`config.mk`:
```
export PLATFORM = asap7
export DESIGN_NAME = irq_ctrl
export DESIGN_NICKNAME = d
export VERILOG_FILES = /design/src/rtl/irq_ctrl.sv
export SDC_FILE = /design/constraint.sdc
export NUM_CORES = 1
export LEC_CHECK = 0
export ABC_AREA = 1
export BUFFER_PORTS_ARGS = -buffer_cell BUFx2_ASAP7_75t_R
export CAP_MARGIN = 20
export CORE_UTILIZATION = 46
export CORNER = WC
export CTS_CLUSTER_SIZE = 16
export DETAILED_ROUTE_END_ITERATION = 8
export PLACE_DENSITY = 0.8
export SYNTH_ARGS = -nofsm -noshare
export SYNTH_HDL_FRONTEND = slang
export SYNTH_SLANG_ARGS = --single-unit
```
`constraint.sdc`:
```
# times in ps, capacitances in fF
create_clock -name clk -period 340 [get_ports clk]
set_clock_uncertainty 5 [all_clocks]
set_input_delay 68 -clock clk [delete_from_list [all_inputs] [get_ports clk]]
set_output_delay 68 -clock clk [all_outputs]
set_load 2 [all_outputs]
```
`src/rtl/irq_ctrl.sv`:
```
// irq_ctrl: per-source pending latch (level/edge), mask, global enable,
// registered HWInt vector to CP0 Cause.IP, four-word bus register file.
//
// Ports:
//   clk      system clock, rising edge
//   reset    asynchronous active-high clear of all state
//   Addr     bus byte address (word aligned)
//   DataIn   bus write data
//   We       bus write enable
//   DataOut  combinational read data, 0 on miss or write
//   IrqIn    device IntReq lines, synchronous to clk
//   HWInt    registered masked pending, bits >= NSRC tied 0
module irq_ctrl #(
    parameter int          NSRC = 6,
    parameter logic [31:0] BASE = 32'h0000_7F20
) (
    input  logic            clk,
    input  logic            reset,
    input  logic [31:0]     Addr,
    input  logic [31:0]     DataIn,
    input  logic            We,
    output logic [31:0]     DataOut,
    input  logic [NSRC-1:0] IrqIn,
    output logic [5:0]      HWInt
);

    logic            ge;
    logic [NSRC-1:0] mode;
    logic [NSRC-1:0] mask;
    logic [NSRC-1:0] pend;
    logic [NSRC-1:0] ovf;
    logic [NSRC-1:0] irq_q;
    logic [5:0]      hwint_q;

    logic       hit;
    logic [1:0] sel;
    logic       wr_ctrl;
    logic       wr_mask;
    logic       wr_pend;

    assign hit     = (Addr[31:4] == BASE[31:4]);
    assign sel     = Addr[3:2];
    assign wr_ctrl = hit && We && (sel == 2'd0);
    assign wr_mask = hit && We && (sel == 2'd1);
    assign wr_pend = hit && We && (sel == 2'd2);

    logic [NSRC-1:0] rise;
    logic [NSRC-1:0] clr_p;
    logic [NSRC-1:0] clr_o;
    logic [NSRC-1:0] pend_n;
    logic [NSRC-1:0] ovf_n;
    logic [NSRC-1:0] act;

    // Rises only matter for edge-mode sources; a level source has rise=0.
    assign rise  = mode & IrqIn & ~irq_q;
    assign clr_p = wr_pend ? DataIn[NSRC-1:0] : '0;
    assign clr_o = wr_pend ? DataIn[16 +: NSRC] : '0;

    // Edge: a rise sets PEND and beats any same-cycle clear; a rise on an
    // already pending source records an overflow instead.
    // Level: PEND simply follows the input; its W1C is meaningless.
    assign pend_n = (mode & (rise | (pend & ~clr_p)))
                  | (~mode & IrqIn);
    assign ovf_n  = (rise & (ovf | pend))
                  | (~rise & ovf & ~clr_o);

    assign act = pend & mask;

    logic [5:0]  hw_d;
    logic [2:0]  id_idx;
    logic        any;
    logic [31:0] id_word;
    logic [31:0] ctrl_word;
    logic [31:0] mask_word;
    logic [31:0] pend_word;
    logic [31:0] rdata;

    always_comb begin
        hw_d = '0;
        if (ge) begin
            hw_d[NSRC-1:0] = act;
        end
    end

    // Scan downwards so the lowest active index is the one that sticks.
    always_comb begin
        id_idx = 3'd0;
        for (int i = NSRC - 1; i >= 0; i--) begin
            if (act[i]) begin
                id_idx = 3'(i);
            end
        end
    end

    assign any     = ge && (|act);
    assign id_word = any ? {1'b1, 28'd0, id_idx} : 32'd0;

    always_comb begin
        ctrl_word            = '0;
        ctrl_word[0]         = ge;
        ctrl_word[8 +: NSRC] = mode;
        mask_word            = '0;
        mask_word[NSRC-1:0]  = mask;
        pend_word             = '0;
        pend_word[NSRC-1:0]   = pend;
        pend_word[16 +: NSRC] = ovf;
    end

    always_comb begin
        rdata = '0;
        unique case (sel)
            2'd0: rdata = ctrl_word;
            2'd1: rdata = mask_word;
            2'd2: rdata = pend_word;
            2'd3: rdata = id_word;
            default: rdata = '0;
        endcase
    end

    assign DataOut = (hit && !We) ? rdata : 32'd0;
    assign HWInt   = hwint_q;

    always_ff @(posedge clk or posedge reset) begin
        if (reset) begin
            ge      <= 1'b0;
            mode    <= '0;
            mask    <= '0;
            pend    <= '0;
            ovf     <= '0;
            irq_q   <= '0;
            hwint_q <= '0;
        end else begin
            irq_q   <= IrqIn;
            pend    <= pend_n;
            ovf     <= ovf_n;
            hwint_q <= hw_d;
            if (wr_ctrl) begin
                ge   <= DataIn[0];
                mode <= DataIn[8 +: NSRC];
            end
            if (wr_mask) begin
                mask <= DataIn[NSRC-1:0];
            end
        end
    end

    logic unused_bits;
    assign unused_bits = ^{Addr[1:0], DataIn};

endmodule
```
After elaboration in Yosys (flattened, before gate mapping)

Index checks and enable logic that the tools add are counted.

Memory bits (writable): 0
Output and inout bits: 38
Memories: 0
Bits in latches: 0
Logic and storage cells: 50
Register bits after elaboration: 37
Input port bits: 73
Bits in read-only memories: 0

Muxes and demuxes: 12
$add $sub $neg: 0
Divide/modulo/power cells: 0
Eq/ne operators: 4
Bitwise operators: 18
Reductions and logical operators: 9
Shifts and indexed selects: 0
Order comparisons: 0
Multiply operators: 0

Operators with widths:

| kind                   | number |
|---|---|
| $pmux W32 S4           | 1 |
| $mux W32               | 2 |
| $and A6 B6 Y6          | 9 |
| $not A6 Y6             | 5 |
| $eq A28 B11 Y1 const B | 1 |
| $or A6 B6 Y6           | 4 |
| $mux W3                | 6 |
| $mux W6                | 3 |
| $logic_and A1 B1 Y1    | 6 |
| $reduce_or A6 Y1       | 1 |
| $eq A2 B2 Y1 const B   | 2 |
| $eq A2 B1 Y1 const B   | 1 |
| $logic_not A2 Y1       | 1 |
| $logic_not A1 Y1       | 1 |

Logic depth before layout (Yosys ltp)

Depth in word-level cells: 10
Mapped depth: 10
Gate-level depth less buffers: 8

Worst setup path after synthesis

Ideal clock, no wire load.

Path kind: register to output
Start point: register ge
End point: output DataOut[1]
Path slack: -60.0 ps
Required time: 267.0 ps
Buffers on the path: 0
Stages on the path, launching flop included: 7
Arrival time: 327.0 ps
Cell sequence: DFFASRHQNx1 INVx2 AND3x1 INVx1 OR3x1 NAND2x1 AND3x1

Longest elaborated chain between the ends: 4

Ends and longest elaborated chain:

| what                     | RTL line | source |
|---|---|---|
| start: declaration       | 27       | `logic ge;` |
| start signal: assignment | 138      | `ge <= DataIn[0];` |
| $logic_and A1 B1 Y1      | 95       | `assign any = ge && (\|act);` |
| $mux W32                 | 96       | `assign id_word = any ? {1'b1, 28'd0, id_idx} : 32'd0;` |
| $pmux W32 S4             | 111      | `unique case (sel)` |
| $mux W32                 | 120      | `assign DataOut = (hit && !We) ? rdata : 32'd0;` |
| end: declaration         | 22       | `output logic [31:0] DataOut,` |

No other way between the ends.

Final worst setup path

Start point: register pend[1]
End point: output DataOut[0]

Longest elaborated chain between the ends: 6
Elaborated cells between the ends (all ways): 8
Those cells by class: mux: 5; bitwise: 1; reduce/logical: 2

Ends and longest elaborated chain:

| what                                           | RTL line | source |
|---|---|---|
| start: declaration                             | 30       | `logic [NSRC-1:0] pend;` |
| start signal: assignment                       | 134      | `pend <= pend_n;` |
| $and A6 B6 Y6 *                                | 67       | `assign act = pend & mask;` |
| $reduce_or A6 Y1 or $mux W3 (tied branches)    | 95, 89   |  |
| $logic_and A1 B1 Y1 or $mux W3 (tied branches) | 95, 89   |  |
| $mux W32 *                                     | 96       |  |
| $pmux W32 S4 *                                 | 111      |  |
| $mux W32 *                                     | 120      |  |

Mark *: on every way between the ends. The rest lies on a longest branch, timed or not.

==> run metrics <==
Achievable Freq=around 2000 MHz; area fraction of the dominant cell type after synthesis=0.388; routed wl M3=around 460 um; required time of the critical path=between 200 and 300 ps; cell type contributing the most total cell area after synthesis=DFFASRHQNx1; Crit Path Max Fanout=2; clock-pin slew of the registers on the worst-case setup and hold paths=58 ps; Die Ht=10.9 um; Routed WL=between 800 and 900 um; TritonCTS clock tree=built; Placed Cells incl. Taps=~510; sum of net half-perimeters after detailed placement=~620 um; Gate Count Post-Synth=286; Leak Pwr=just under 0.8 uW; total inserted antenna cells=0; Detailed Route Iter0 Violations=25; classification of the worst setup path=flip-flop to primary output; Pre-antenna DRT Iters=3; total power per unit cell area=2930 mW/mm^2; row count=32; TritonCTS Sinks=37; register bit count reported by yosys=37; H-tree lvl count=2; final weighted congestion in routability-driven placement=0.554; syn avg cell area=approximately 0.13 um^2; CTS max path bufs=2; number of buffers created by CTS=5; synthesized cell area=36.2 um^2; worst vdd rail ir drop=roughly 1500 uV; setup slack after layout=-161 ps; Area contributors post-synth=DFFASRHQNx1 (39%), OAI21x1 (9.7%), NAND2x1 (8.0%), NOR2x1 (8.0%), INVx1 (6.8%); GRT M2 Usage=0.158; via-per-instance ratio=~5.4; sum of M4 wire segment lengths after detailed routing=between 80 and 90 um; synth unique cells=27; routed wire length per instance=between 1.5 and 2 um; net count of the finished layout=about 560; setup TNS after final layout=-1660 ps; sum of routed wire segments on M2=~250 um; FF-to-FF setup slack=38 ps; fraction of the core area covered by cells at the end of the flow=0.749; final hold violation count=0; remaining antenna violation count after routing=0; global-route congestion overflow total=0; synth warn=1; class of the tightest hold or removal check=input port to flip-flop; final period utilization=1.47; number of remaining DRC errors=0; initial standard-cell utilization of the core=0.476; clock tree root driver cell=BUFx2; overall power=roughly 170 uW; outcome=complete, but fails checks; GR Util M3=0.182; global route hottest layer=M3; pins over their slew limit=0; commonest cells after routing, fill and taps aside=BUFx2 (117), INVx1 (51), DFFASRHQNx1 (37), TIEHIx1 (37); first-pass GRT wire length=1310 um; global routing usage on M4=0.0247; via count of the first global-routing pass=between 3000 and 4000; vias post-DR=between 3000 and 4000; Startpoint Class=flip-flop; time the worst path needs with I/O delays and setup=approximately 500 ps; Std-Cell Core Area=76.0 um^2; Tightest Pin Transition=~86 ps; data arrival time at the worst-slack endpoint=around 430 ps; leading cell type in the layout, fill and taps excluded=BUFx2; Final Non-Filler Cells=approximately 550; share of layout cells above drive strength 1=0.494; Die Outline Area=around 120 um^2; largest net degree at the start of global routing=26; # IOs=111; RSZ-0062 raised after global routing=yes; count of port buffers added during placement=81; sequential cell area fraction in the yosys report=0.388; capturing element type of the critical path=primary output; number of maximum-capacitance constraint violations=0; violated checks=negative setup slack; overall routing resource usage=0.0845; die width=around 11 um; layout overhead on the synthesized area=57.4%; clock insertion delay at the later pin of the skew report=about 82 ps; relative slew slack=0.731; total setup violations reported at the end of the flow=19
[stage by stage]
step	instance area, um^2	setup WS [ps]	hold WS (ps)
after CTS	55.1	-159	0.417
final	56.9	-161	4.26
after detailed placement	49.8	-82.1	72.5
after global routing	56.9	-181	0.0607
after floorplan	39.7	-58.7	44.1
after global placement	49.8	-77.0	72.1
[final cells by class]
type                            count  area, um^2
Clock inverter                      3       0.262
Fill cell                         365        19.1
Timing Repair Buffer              164        15.5
Tie cell                           50        2.19
Clock buffer                        5       0.365
Multi-Input combinational cell    172        20.0
Tap cell                           64        1.87
Inverter                           59        2.70
Sequential cell                    37        14.0
[path summary, 6_finish.rpt]
| check | from | end | depth (start not counted) |
|---|---|---|---|
| setup / recovery | pend[1]$_DFF_PP0_ | DataOut[0] | 9 |
| hold / removal | IrqIn[0] | irq_q[0]$_DFF_PP0_ | 2 |
| setup reg to reg | mode[2]$_DFFE_PP0P_ | ovf[2]$_DFF_PP0_ | 5 |
| hold reg to reg | irq_q[2]$_DFF_PP0_ | pend[2]$_DFF_PP0_ | 2 |
| max in group asynchronous | reset | mask[1]$_DFFE_PP0P_ | 4 |
| min in group asynchronous | reset | HWInt[4]$_DFF_PP0_ | 3 |
[power by group]
part	leakage [uW]	switching [uW]	internal (uW)
sequential	0.0808	1.64	68.6
combinational	0.686	22.1	21.1
clock	0.00896	37.0	15.8
total	0.776	60.8	105
[kinds of logic (layout without fill, tap and decap cells)]
kind of cell	count (synthesis)	after routing	synth area share
simple gates	121	122	0.339
buf+inv	76	231	0.117
compound gates	50	50	0.154
flops	37	37	0.388
other cells	2	50	0.00242
[cell usage after synthesis]
cell type    count
AO21x1           9
INVx1           56
BUFx12f          1
BUFx6f           2
BUFx2           13
INVx2            3
NAND2x1         33
OR3x1            4
OA21x2           4
AND3x2           1
AOI22x1          1
NOR2x2           8
NOR3x1           1
BUFx4f           1
TIEHIx1          1
AO22x1           1
NAND3x2          1
AND2x2          10
NAND3x1          1
DFFASRHQNx1     37
NOR3x2           1
AOI21x1          5
AND3x1          17
TIELOx1          1
NOR2x1          33
NAND2x2         11
OAI21x1         30
[state kept, by name, summed over array words and instances (netlist names)]
register / cells
ovf: 6
ge: 1
mask: 6
irq_q: 6
pend: 6
mode: 6
HWInt: 6
[worst max-delay path: stages (launching register included)]
cell and delay, ps:
DFFASRHQNx1 116, INVx2 27, NAND2x2 18, NAND2x1 27
NOR2x1 29, AOI21x1 25, AND3x1 42, NOR2x1 18
NOR2x1 16, BUFx3 28
[layer usage]
metal,part of all wire,vias to the layer above
M1,-,1211
M2,0.29,1525
M3,0.53,196
M4,0.098,75
M5,0.082,0
M6,0,0
M7,0,-
[what timing repair did]
action	in CTS	in global routing
setup buffers	5	9
gates resized for setup	98	17
cloned	1	1
hold buffers	15	5
pin swaps	26	10
endpoints found under the hold margin	27	5
endpoints found under the setup margin	19	24
(Power assumes the default switching activity.)
